**src/rtl/core_pkg.sv**
```systemverilog
// Shared core types and constants used by the fetch stage.
package core_pkg;

   localparam int XLEN = 32;
   localparam logic [XLEN-1:0] INSTR_NOP = 32'h0000_0013;

   typedef enum logic [1:0] {
      IDLE,
      RUN,
      DRAIN
   } fetch_state_t;

endpackage

```
**src/rtl/fetch_fifo.sv**
```systemverilog
// Synchronous prefetch FIFO holding {pc, instr}; push and pop may coincide at any fill level.
module fetch_fifo
   import core_pkg::*;
#(
   parameter int DEPTH = 2,
   parameter int WIDTH = 2 * XLEN
) (
   input  logic                   clk,
   input  logic                   rst,
   input  logic                   push_i,
   input  logic                   pop_i,
   input  logic                   flush_i,
   input  logic [WIDTH-1:0]       wdata_i,
   output logic [WIDTH-1:0]       rdata_o,
   output logic                   full_o,
   output logic                   empty_o,
   output logic [$clog2(DEPTH):0] count_o
);

   localparam int AW = $clog2(DEPTH);
   localparam logic [AW:0] DEPTH_C = (AW+1)'(DEPTH);

   logic [WIDTH-1:0] mem_q [DEPTH];
   logic [AW-1:0]    rd_ptr_q, rd_ptr_d, wr_ptr_q, wr_ptr_d;
   logic [AW:0]      count_q, count_d;
   logic             do_push, do_pop;

   assign full_o  = (count_q == DEPTH_C);
   assign empty_o = (count_q == '0);
   assign count_o = count_q;
   assign rdata_o = mem_q[rd_ptr_q];

   assign do_pop  = pop_i && !empty_o;
   // when full, a same-cycle pop frees the slot the push lands in
   assign do_push = push_i && (!full_o || do_pop);

   always_comb begin
      rd_ptr_d = rd_ptr_q;
      wr_ptr_d = wr_ptr_q;
      count_d  = count_q;
      if (flush_i) begin
         rd_ptr_d = '0;
         wr_ptr_d = '0;
         count_d  = '0;
      end else begin
         if (do_push) wr_ptr_d = wr_ptr_q + AW'(1);
         if (do_pop)  rd_ptr_d = rd_ptr_q + AW'(1);
         case ({do_push, do_pop})
            2'b10:   count_d = count_q + (AW+1)'(1);
            2'b01:   count_d = count_q - (AW+1)'(1);
            default: count_d = count_q;
         endcase
      end
   end

   always_ff @(posedge clk) begin
      if (rst) begin
         rd_ptr_q <= '0;
         wr_ptr_q <= '0;
         count_q  <= '0;
      end else begin
         rd_ptr_q <= rd_ptr_d;
         wr_ptr_q <= wr_ptr_d;
         count_q  <= count_d;
      end
   end

   always_ff @(posedge clk) begin
      if (do_push && !flush_i) mem_q[wr_ptr_q] <= wdata_i;
   end

endmodule

```
**src/rtl/fetch_unit.sv**
```systemverilog
// Instruction fetch stage: PC generation, credit-limited imem requests, prefetch buffer, redirect flush.
// Optional perf counters enabled with FETCH_PERF_CNT_EN.
//
// state | meaning
// IDLE  | one cycle after reset, no requests
// RUN   | issuing requests, responses pushed to the buffer
// DRAIN | after redirect, dropping stale responses until none outstanding
module fetch_unit
   import core_pkg::*;
#(
   parameter logic [XLEN-1:0] RESET_PC   = 32'h0000_0000,
   parameter int              FIFO_DEPTH = 2
) (
   input  logic            clk,
   input  logic            rst,
   output logic            imem_req_valid_o,
   input  logic            imem_req_ready_i,
   output logic [XLEN-1:0] imem_req_addr_o,
   input  logic            imem_rsp_valid_i,
   input  logic [XLEN-1:0] imem_rsp_data_i,
   input  logic            redirect_i,
   input  logic [XLEN-1:0] redirect_pc_i,
   output logic            instr_valid_o,
   input  logic            instr_ready_i,
   output logic [XLEN-1:0] instr_o,
   output logic [XLEN-1:0] pc_o,
   output logic [XLEN-1:0] pc_incr_o
`ifdef FETCH_PERF_CNT_EN
   ,
   output logic [31:0]     perf_fetched_o,
   output logic [31:0]     perf_stall_o,
   output logic [31:0]     perf_flush_o
`endif
);

   localparam int CW = $clog2(FIFO_DEPTH) + 1;
   localparam logic [CW:0] CREDIT = (CW+1)'(FIFO_DEPTH);

   fetch_state_t      state_q, state_d;
   logic [XLEN-1:0]   fetch_pc_q, fetch_pc_d, rsp_pc_q, rsp_pc_d;
   logic [CW-1:0]     outst_q, outst_d;
   logic [CW-1:0]     fifo_count;
   logic              fifo_full, fifo_empty, fifo_push, fifo_pop;
   logic [2*XLEN-1:0] fifo_rdata;
   logic              req_fire, rsp_take;
   logic [XLEN-1:0]   redirect_pc;

   assign imem_req_valid_o = (state_q == RUN) && (({1'b0, fifo_count} + {1'b0, outst_q}) < CREDIT);
   assign imem_req_addr_o  = fetch_pc_q;
   assign req_fire         = imem_req_valid_o && imem_req_ready_i;
   // responses with nothing outstanding belong to a pre-reset request
   assign rsp_take         = imem_rsp_valid_i && (outst_q != '0);
   assign redirect_pc      = {redirect_pc_i[XLEN-1:2], 2'b00};

   assign fifo_push = rsp_take && (state_q == RUN) && !redirect_i && (!fifo_full || fifo_pop);
   assign fifo_pop  = instr_valid_o && instr_ready_i && !redirect_i;

   fetch_fifo #(
      .DEPTH (FIFO_DEPTH),
      .WIDTH (2 * XLEN)
   ) u_fifo (
      .clk     (clk),
      .rst     (rst),
      .push_i  (fifo_push),
      .pop_i   (fifo_pop),
      .flush_i (redirect_i),
      .wdata_i ({rsp_pc_q, imem_rsp_data_i}),
      .rdata_o (fifo_rdata),
      .full_o  (fifo_full),
      .empty_o (fifo_empty),
      .count_o (fifo_count)
   );

   assign instr_valid_o = !fifo_empty;
   assign instr_o       = instr_valid_o ? fifo_rdata[XLEN-1:0] : INSTR_NOP;
   assign pc_o          = instr_valid_o ? fifo_rdata[2*XLEN-1:XLEN] : '0;
   assign pc_incr_o     = pc_o + 32'd4;

   always_comb begin
      state_d    = state_q;
      fetch_pc_d = fetch_pc_q;
      rsp_pc_d   = rsp_pc_q;
      outst_d    = outst_q;
      if (req_fire) begin
         fetch_pc_d = fetch_pc_q + 32'd4;
         outst_d    = outst_d + CW'(1);
      end
      if (rsp_take) begin
         outst_d = outst_d - CW'(1);
         if (fifo_push) rsp_pc_d = rsp_pc_q + 32'd4;
      end
      if (redirect_i) begin
         fetch_pc_d = redirect_pc;
         rsp_pc_d   = redirect_pc;
      end
      case (state_q)
         IDLE:    state_d = RUN;
         RUN:     if (redirect_i && (outst_d != '0)) state_d = DRAIN;
         DRAIN:   if (outst_d == '0) state_d = RUN;
         default: state_d = IDLE;
      endcase
   end

   always_ff @(posedge clk) begin
      if (rst) begin
         state_q    <= IDLE;
         fetch_pc_q <= RESET_PC;
         rsp_pc_q   <= RESET_PC;
         outst_q    <= '0;
      end else begin
         state_q    <= state_d;
         fetch_pc_q <= fetch_pc_d;
         rsp_pc_q   <= rsp_pc_d;
         outst_q    <= outst_d;
      end
   end

`ifdef FETCH_PERF_CNT_EN
   logic [31:0] perf_fetched_q, perf_stall_q, perf_flush_q;

   always_ff @(posedge clk) begin
      if (rst) begin
         perf_fetched_q <= '0;
         perf_stall_q   <= '0;
         perf_flush_q   <= '0;
      end else begin
         if (fifo_pop)                              perf_fetched_q <= perf_fetched_q + 32'd1;
         if ((state_q == RUN) && !instr_valid_o)    perf_stall_q   <= perf_stall_q + 32'd1;
         if (redirect_i)                            perf_flush_q   <= perf_flush_q + 32'd1;
      end
   end

   assign perf_fetched_o = perf_fetched_q;
   assign perf_stall_o   = perf_stall_q;
   assign perf_flush_o   = perf_flush_q;
`endif

endmodule

```
**config.mk**
```make
export PLATFORM = ihp-sg13g2
export DESIGN_NAME = fetch_unit
export DESIGN_NICKNAME = d
export VERILOG_FILES = /design/src/rtl/core_pkg.sv /design/src/rtl/fetch_fifo.sv /design/src/rtl/fetch_unit.sv
export SDC_FILE = /design/constraint.sdc
export NUM_CORES = 1
export LEC_CHECK = 0
export BUFFER_PORTS_ARGS = -buffer_cell sg13g2_buf_1
export CORE_UTILIZATION = 62
export CTS_CLUSTER_DIAMETER = 80
export DETAILED_ROUTE_END_ITERATION = 6
export PLACE_DENSITY = 0.95
export SYNTH_ARGS = -nofsm -noshare
export SYNTH_HDL_FRONTEND = slang
export SYNTH_HIERARCHICAL = 1
export SYNTH_SLANG_ARGS = --single-unit
```
**constraint.sdc**
```tcl
create_clock -name clk -period 3.5 [get_ports clk]
set_clock_uncertainty 0.15 [all_clocks]
set_input_delay 0.175 -clock clk [delete_from_list [all_inputs] [get_ports clk]]
set_output_delay 0.175 -clock clk [all_outputs]
set_load 0.03 [all_outputs]
```
==> flow_summary.json, run 1 <==
{
  "synth-seq-area-share": 0.471,
  "layout_min_cycle_time_ns": 3.09,
  "post_synth.cell_area_avg_um2": 18.9,
  "setup_cp_type": "reg -> out",
  "hold_start": "instr_ready_i",
  "synth_comb_area_leader": "multiplexers",
  "worst_hold_path.endpoint": "rsp_pc_q[19]",
  "layout.cell_area.non_filler_mm2": 0.0254,
  "holdCritPathClass": "in -> reg",
  "maximum_number_of_pins_on_one_net_before_global_route_repair": 17,
  "reg2reg_from": "u_fifo/count_o[1]",
  "synth_seq_cells": 197,
  "top_layer": "Metal5",
  "failed_checks": "max-fanout violations",
  "cts_root_buffer": "sg13g2_buf_8",
  "placement.io_buffers": 195,
  "unrepaired_setup_endpoints_after_global_routing": "false",
  "max_fanout_violation_count": 1,
  "dieWidth_um": 217,
  "die-height_um": 217,
  "synthFlopType": "sg13g2_dfrbpq_1",
  "final_net_count": 1668,
  "gp_congestion": 0.581,
  "critPathLaunchType": "register",
  "critical_path_peak_fanout": 8,
  "post-route-period-util": 0.882,
  "worst_slew_pin_slew_ns": 0.691,
  "totalWireLength_mm": 49.2,
  "synth_simple_gate_area_share": 0.172,
  "final_common_cell": "sg13g2_buf_1",
  "worstPathRequired_ns": 3.17,
  "clkSlewWorstSetupHoldPaths_ns": 0.03,
  "effective_utilization_at_floorplan": 0.636,
  "clock.fmax_mhz": 324,
  "yosysUniqueCellTypes": 40,
  "grt_remaining_overflow": 0,
  "rows": 47,
  "grt_antenna_before_repair": 0,
  "syn-instance-count": 1086,
  "outcome": "finished with violations",
  "core-area_mm2": 0.0322,
  "final_hold_slack_ns": 0.0920,
  "fraction_of_layout_instances_using_a_drive_strength_above_1": 0.0418,
  "route.metal4.wl_mm": 3.83,
  "drt_iter0_drcs": 799,
  "synth_warnings": 4,
  "count_of_endpoints_failing_hold_in_the_final_timing_report": 0,
  "timing.slew.headroom": 0.725,
  "area_delta_synth_final_pct": 23.7,
  "detail_route.wl_per_cell_um": 30.7,
  "floorplan.tapcells": 0,
  "peakVddDrop_uv": 3660,
  "route.layer.metal2.wl_mm": 24.6,
  "fp.dieArea_mm2": 0.0470,
  "detailedPlacementHpwl_mm": 32.6,
  "ff2ff_setup_slack_ns": 0.90,
  "grt_pass1_vias": 10100,
  "remaining_antenna_violation_count": 0,
  "antenna_cells_inserted": 0,
  "synth_compound_gate_area_share": 0.0676,
  "critical_path.endpoint_type": "output pin",
  "report.final.setup_viol": 0,
  "num_io_pins": 200,
  "ctsHtreeMaxLevel": 5,
  "number_of_vias_after_detailed_routing": 10200,
  "static-leakage-power_uw": 0.630,
  "finalMaxSlewViolations": 0,
  "tritonroute_pass_1_iters": 5,
  "max-clock-path-buffers": 3,
  "cts_repair_resizes": 0,
  "syn_area_mm2": 0.0205,
  "most_frequent_cells_in_the_layout": "sg13g2_buf_1 (283), sg13g2_mux2_1 (206), sg13g2_dfrbpq_1 (197), sg13g2_tiehi (197), sg13g2_nor2b_1 (68)",
  "setup-tns-final_ns": 0,
  "share_of_synthesized_area_spent_on_multiplexers": 0.186,
  "cts_made_buffers": 49,
  "dr_wl_metal3_mm": 20.8,
  "cts_num_sinks": 197,
  "worstSkewPairLatency_ns": 0.38,
  "tritoncts": "built",
  "synth_xor_area_frac": 0.0311,
  "timing.reg2reg.worst_path_depth": 11,
  "cp.arrival_ns": 2.76,
  "placed_cell_area_mm2": 0.0228,
  "cells_on_worst_hold_path": 5,
  "power-per-cell-area_mw_per_mm2": 231,
  "rr_endpoint": "u_fifo/mem_q[0][22]",
  "route.detailed.drc": 0,
  "route.detailed.vias_per_inst": 6.40,
  "grt_util_all_layers": 0.136,
  "maxCapViolations": 0,
  "global_route_wire_length_before_repair_mm": 74.6
}
stage by stage:
step	cells	utilization	power, uW	setup WS (ns)
after global placement	1481	0.706	3690	0.974
after global routing	1601	0.787	6000	0.249
after detailed placement	1481	0.706	3710	0.861
after CTS	1601	0.787	5820	0.519
after floorplan	1286	-	3600	1.38
final	1601	0.787	5860	0.415
area by class of cell:
cell class              instances  area [um^2]
clock inverters                 5         27.2
flip-flops and latches        197         9650
inverters                      37          203
fillers                      1124         6860
clock buffers                  49         1500
tie cells                     203         1470
multi-input cells             760         9370
repair buffers                350         3150
registers in the layout (all words and copies together) (netlist names), named ones only:
name             flops
state_q              2
u_fifo/rd_ptr_q      1
rsp_pc_q            30
u_fifo/count_o       2
u_fifo/wr_ptr_q      1
u_fifo/mem_q       128
outst_q              2
imem_req_addr_o     30
critical path: stages, from the launching register on:
cell and delay [ns]:
sg13g2_dfrbpq_1 0.29, sg13g2_buf_1 0.26, sg13g2_buf_1 0.22, sg13g2_mux2_1 0.20
sg13g2_nand2_1 0.11, sg13g2_nor4_1 0.58, sg13g2_nand2_1 0.23, sg13g2_or4_1 0.21
sg13g2_xnor2_1 0.10, sg13g2_buf_1 0.19
synthesized netlist by cell type (5+ instances only):
master	instances	area, um^2
sg13g2_a21o_1	6	76.2
sg13g2_a21oi_1	55	499
sg13g2_a221oi_1	12	174
sg13g2_a22oi_1	21	228
sg13g2_and2_1	11	99.8
sg13g2_and3_1	11	140
sg13g2_and4_1	20	290
sg13g2_buf_1	60	435
sg13g2_buf_16	13	590
sg13g2_buf_2	8	72.6
sg13g2_buf_8	5	118
sg13g2_dfrbpq_1	197	9650
sg13g2_inv_1	36	196
sg13g2_mux2_1	206	3740
sg13g2_nand2_1	47	341
sg13g2_nand3_1	35	318
sg13g2_nand4_1	31	337
sg13g2_nor2_1	50	363
sg13g2_nor2b_1	68	617
sg13g2_nor3_1	37	336
sg13g2_nor4_1	22	240
sg13g2_o21ai_1	45	408
sg13g2_or2_1	6	54.4
sg13g2_or3_1	9	114
sg13g2_xnor2_1	30	435
sg13g2_xor2_1	14	203
cells by family (layout without fill, tap and decap cells):
family	count (synthesis)	after routing
compound gates	139	139
xor+xnor	44	44
buf+inv	126	441
flops	197	197
mux	210	210
other cells	3	203
simple gates	367	367
per-layer routing:
| metal | up-vias | track usage |
|---|---|---|
| Metal3 | 592 | 0.198 |
| Metal1 | 4840 | - |
| Metal4 | 4 | 0.0112 |
| Metal5 | - | 0 |
| Metal2 | 4805 | 0.352 |
where the power goes:
part	switching [uW]	internal (uW)
clock	728	1360
sequential	82.6	3240
combinational	217	231
how the worst max path moves through the flow:
stage,startpoint,endpoint,slack (ns)
6_report,register,pc_incr_o[23],0.41
5_1_grt,register,pc_incr_o[31],0.25
4_1_cts,register,pc_incr_o[31],0.52
3_5_place_dp,redirect_i,u_fifo/mem_q[0][2],0.86
3_3_place_gp,redirect_i,u_fifo/mem_q[0][18],0.97
2_1_floorplan,register,pc_incr_o[30],1.38
what timing repair did:
action | 4_1_cts | 5_1_grt
hold buffers | 66 | 0
hold endpoints to repair | 126 | 0
setup buffers | 0 | 0
Power figures use the tool's default switching activity.
==> run 2: changes to the inputs <==
- CELL_PAD_IN_SITES_DETAIL_PLACEMENT: unset -> 1
- CELL_PAD_IN_SITES_GLOBAL_PLACEMENT: unset -> 2
- CORE_UTILIZATION: 62 -> 43
==> flow_summary.json, run 2 (synthesis gave the netlist of run 1 again) <==
{
  "report.final.setup_viol": 0,
  "worst_slew_pin_slew_ns": 0.542,
  "most_frequent_cells_in_the_layout": "sg13g2_buf_1 (278), sg13g2_mux2_1 (206), sg13g2_dfrbpq_1 (197), sg13g2_tiehi (197), sg13g2_nor2b_1 (68)",
  "layout.area.seq_mm2": 0.00965,
  "totalWireLength_mm": 46.4,
  "route.detailed.drc": 0,
  "global_route_wire_length_before_repair_mm": 72.0,
  "finalMaxSlewViolations": 0,
  "clock.fmax_mhz": 335,
  "setup_cp_type": "reg -> out",
  "final_net_count": 1670,
  "family_of_cells_with_the_greatest_summed_delay_on_the_critical_path": "buffers and inverters",
  "dieWidth_um": 253,
  "route.detailed.vias_per_inst": 5.70,
  "cts_num_sinks": 197,
  "ctsHtreeMaxLevel": 5,
  "crit_slowest_cell": "sg13g2_dfrbpq_1",
  "antenna_cells_inserted": 0,
  "fraction_of_layout_instances_using_a_drive_strength_above_1": 0.0455,
  "critPathMostFrequentCell": "sg13g2_buf_1",
  "grt_antenna_before_repair": 0,
  "holdCritPathClass": "in -> reg",
  "tritoncts": "built",
  "unrepaired_setup_endpoints_after_global_routing": "false",
  "fp.dieArea_mm2": 0.0642,
  "setup-tns-final_ns": 0,
  "largest_register_ff_count": 128,
  "multi_input_comb_area_mm2": 0.00937,
  "max-clock-path-buffers": 3,
  "tritonroute_pass_1_iters": 4,
  "placement.io_buffers": 195,
  "peakVddDrop_uv": 5540,
  "timing.slew.headroom": 0.784,
  "detailedPlacementHpwl_mm": 35.4,
  "rows": 57,
  "cts_repair_resizes": 0,
  "largest-register": "u_fifo/mem_q",
  "max_stage_delay_ns": 0.26,
  "outcome": "finished with violations",
  "count_of_endpoints_failing_hold_in_the_final_timing_report": 0,
  "failed_checks": "max-fanout violations",
  "number_of_placed_instances_taps_included": 1482,
  "final_hold_slack_ns": 0.0556,
  "post-route-worst-setup-slack_ns": 0.516,
  "core-area_mm2": 0.0470,
  "number_of_vias_after_detailed_routing": 9137,
  "worstSkewPairLatency_ns": 0.37,
  "grt_util_all_layers": 0.0953,
  "layout.cells.non_filler": 1603,
  "nFillCells": 3067,
  "maximum_number_of_pins_on_one_net_before_global_route_repair": 17,
  "gp_congestion": 0.551,
  "layout_min_cycle_time_ns": 2.98,
  "worstPathRequired_ns": 3.17,
  "place_worst_setup_slack_ns": 0.857,
  "power-per-cell-area_mw_per_mm2": 229,
  "cts_root_buffer": "sg13g2_buf_8",
  "remaining_antenna_violation_count": 0,
  "detail_route.wl_per_cell_um": 28.9,
  "critPathLaunchType": "register",
  "grt_remaining_overflow": 0,
  "route.metal4.wl_um": 723,
  "drt_iter0_drcs": 344,
  "ff2ff_setup_slack_ns": 1.03,
  "post-route-period-util": 0.853,
  "route.layer.metal2.wl_mm": 24.3,
  "static-leakage-power_uw": 1.34,
  "worst-path-buf-inv": 5,
  "critical_path_peak_fanout": 8,
  "max_fanout_violation_count": 1,
  "num_io_pins": 200,
  "maxCapViolations": 0,
  "effective_utilization_at_floorplan": 0.437,
  "cp.arrival_ns": 2.66,
  "cts_made_buffers": 49,
  "floorplan.tapcells": 0,
  "cell_by_cell_listing_of_the_critical_path": "buf_1, buf_1, buf_1, buf_1, mux2_1, nor2b_1, and3_1, and4_1, nand4_1, xnor2_1, buf_1",
  "area_delta_synth_final_pct": 23.9,
  "final_common_cell": "sg13g2_buf_1",
  "dr_wl_metal3_mm": 21.4,
  "critical_path.endpoint_type": "output pin",
  "clkSlewWorstSetupHoldPaths_ns": 0.03,
  "die-height_um": 253,
  "grt_pass1_vias": 10100
}
-- run 2: changes by cell type in the layout (fill, tap and decap cells not counted), sizes merged --
cell         before  now
buf             333  334
dlygate4sd3      66   67
-- run 2: area by class of cell --
type                       instances  area share
sequential                       197       0.380
clock inverter                     5     0.00107
timing repair buffer             352       0.125
inverter                          37     0.00800
multi-input combinational        760       0.369
tie                              203      0.0580
clock buffer                      49      0.0592
-- run 2: worst paths after layout --
path / startpoint / end / cells past startpoint
worst max register to register: u_fifo/count_o[0] / u_fifo/mem_q[0][25] / 10
worst min register to register: state_q[0] / state_q[0] / 1
worst min-delay path: imem_req_ready_i / outst_q[0] / 4
worst max-delay path: register / pc_incr_o[31] / 11
-- run 2: worst min-delay path, stage by stage --
cell and delay [ns]:
sg13g2_buf_1 0.09, sg13g2_and4_1 0.15, sg13g2_xnor2_1 0.10, sg13g2_nor2_1 0.03
-- run 2: per-layer routing --
metal | share of wire | GRT usage | vias up
Metal5 | 0.00015 | 0 | -
Metal4 | 0.016 | 0.000810 | 2
Metal3 | 0.46 | 0.155 | 95
Metal2 | 0.52 | 0.233 | 4205
Metal1 | - | - | 4835
-- run 2: report_power, final --
part | internal [uW] | switching [uW]
Clock | 1360 | 709
Sequential | 3240 | 74.3
Combinational | 232 | 201
-- run 2: metrics by stage --
stage,instance area [um^2],power [uW],utilization
after floorplan,22000,3600,-
after global placement,22800,3700,0.485
after detailed placement,22800,3720,0.485
after CTS,25400,5840,0.541
after global routing,25400,5980,0.541
final,25400,5820,0.541
-- run 2: timing repair --
item                                   4_1_cts  5_1_grt
endpoints found under the hold margin      125        0
hold buffers                                67        0
setup buffers                                0        0
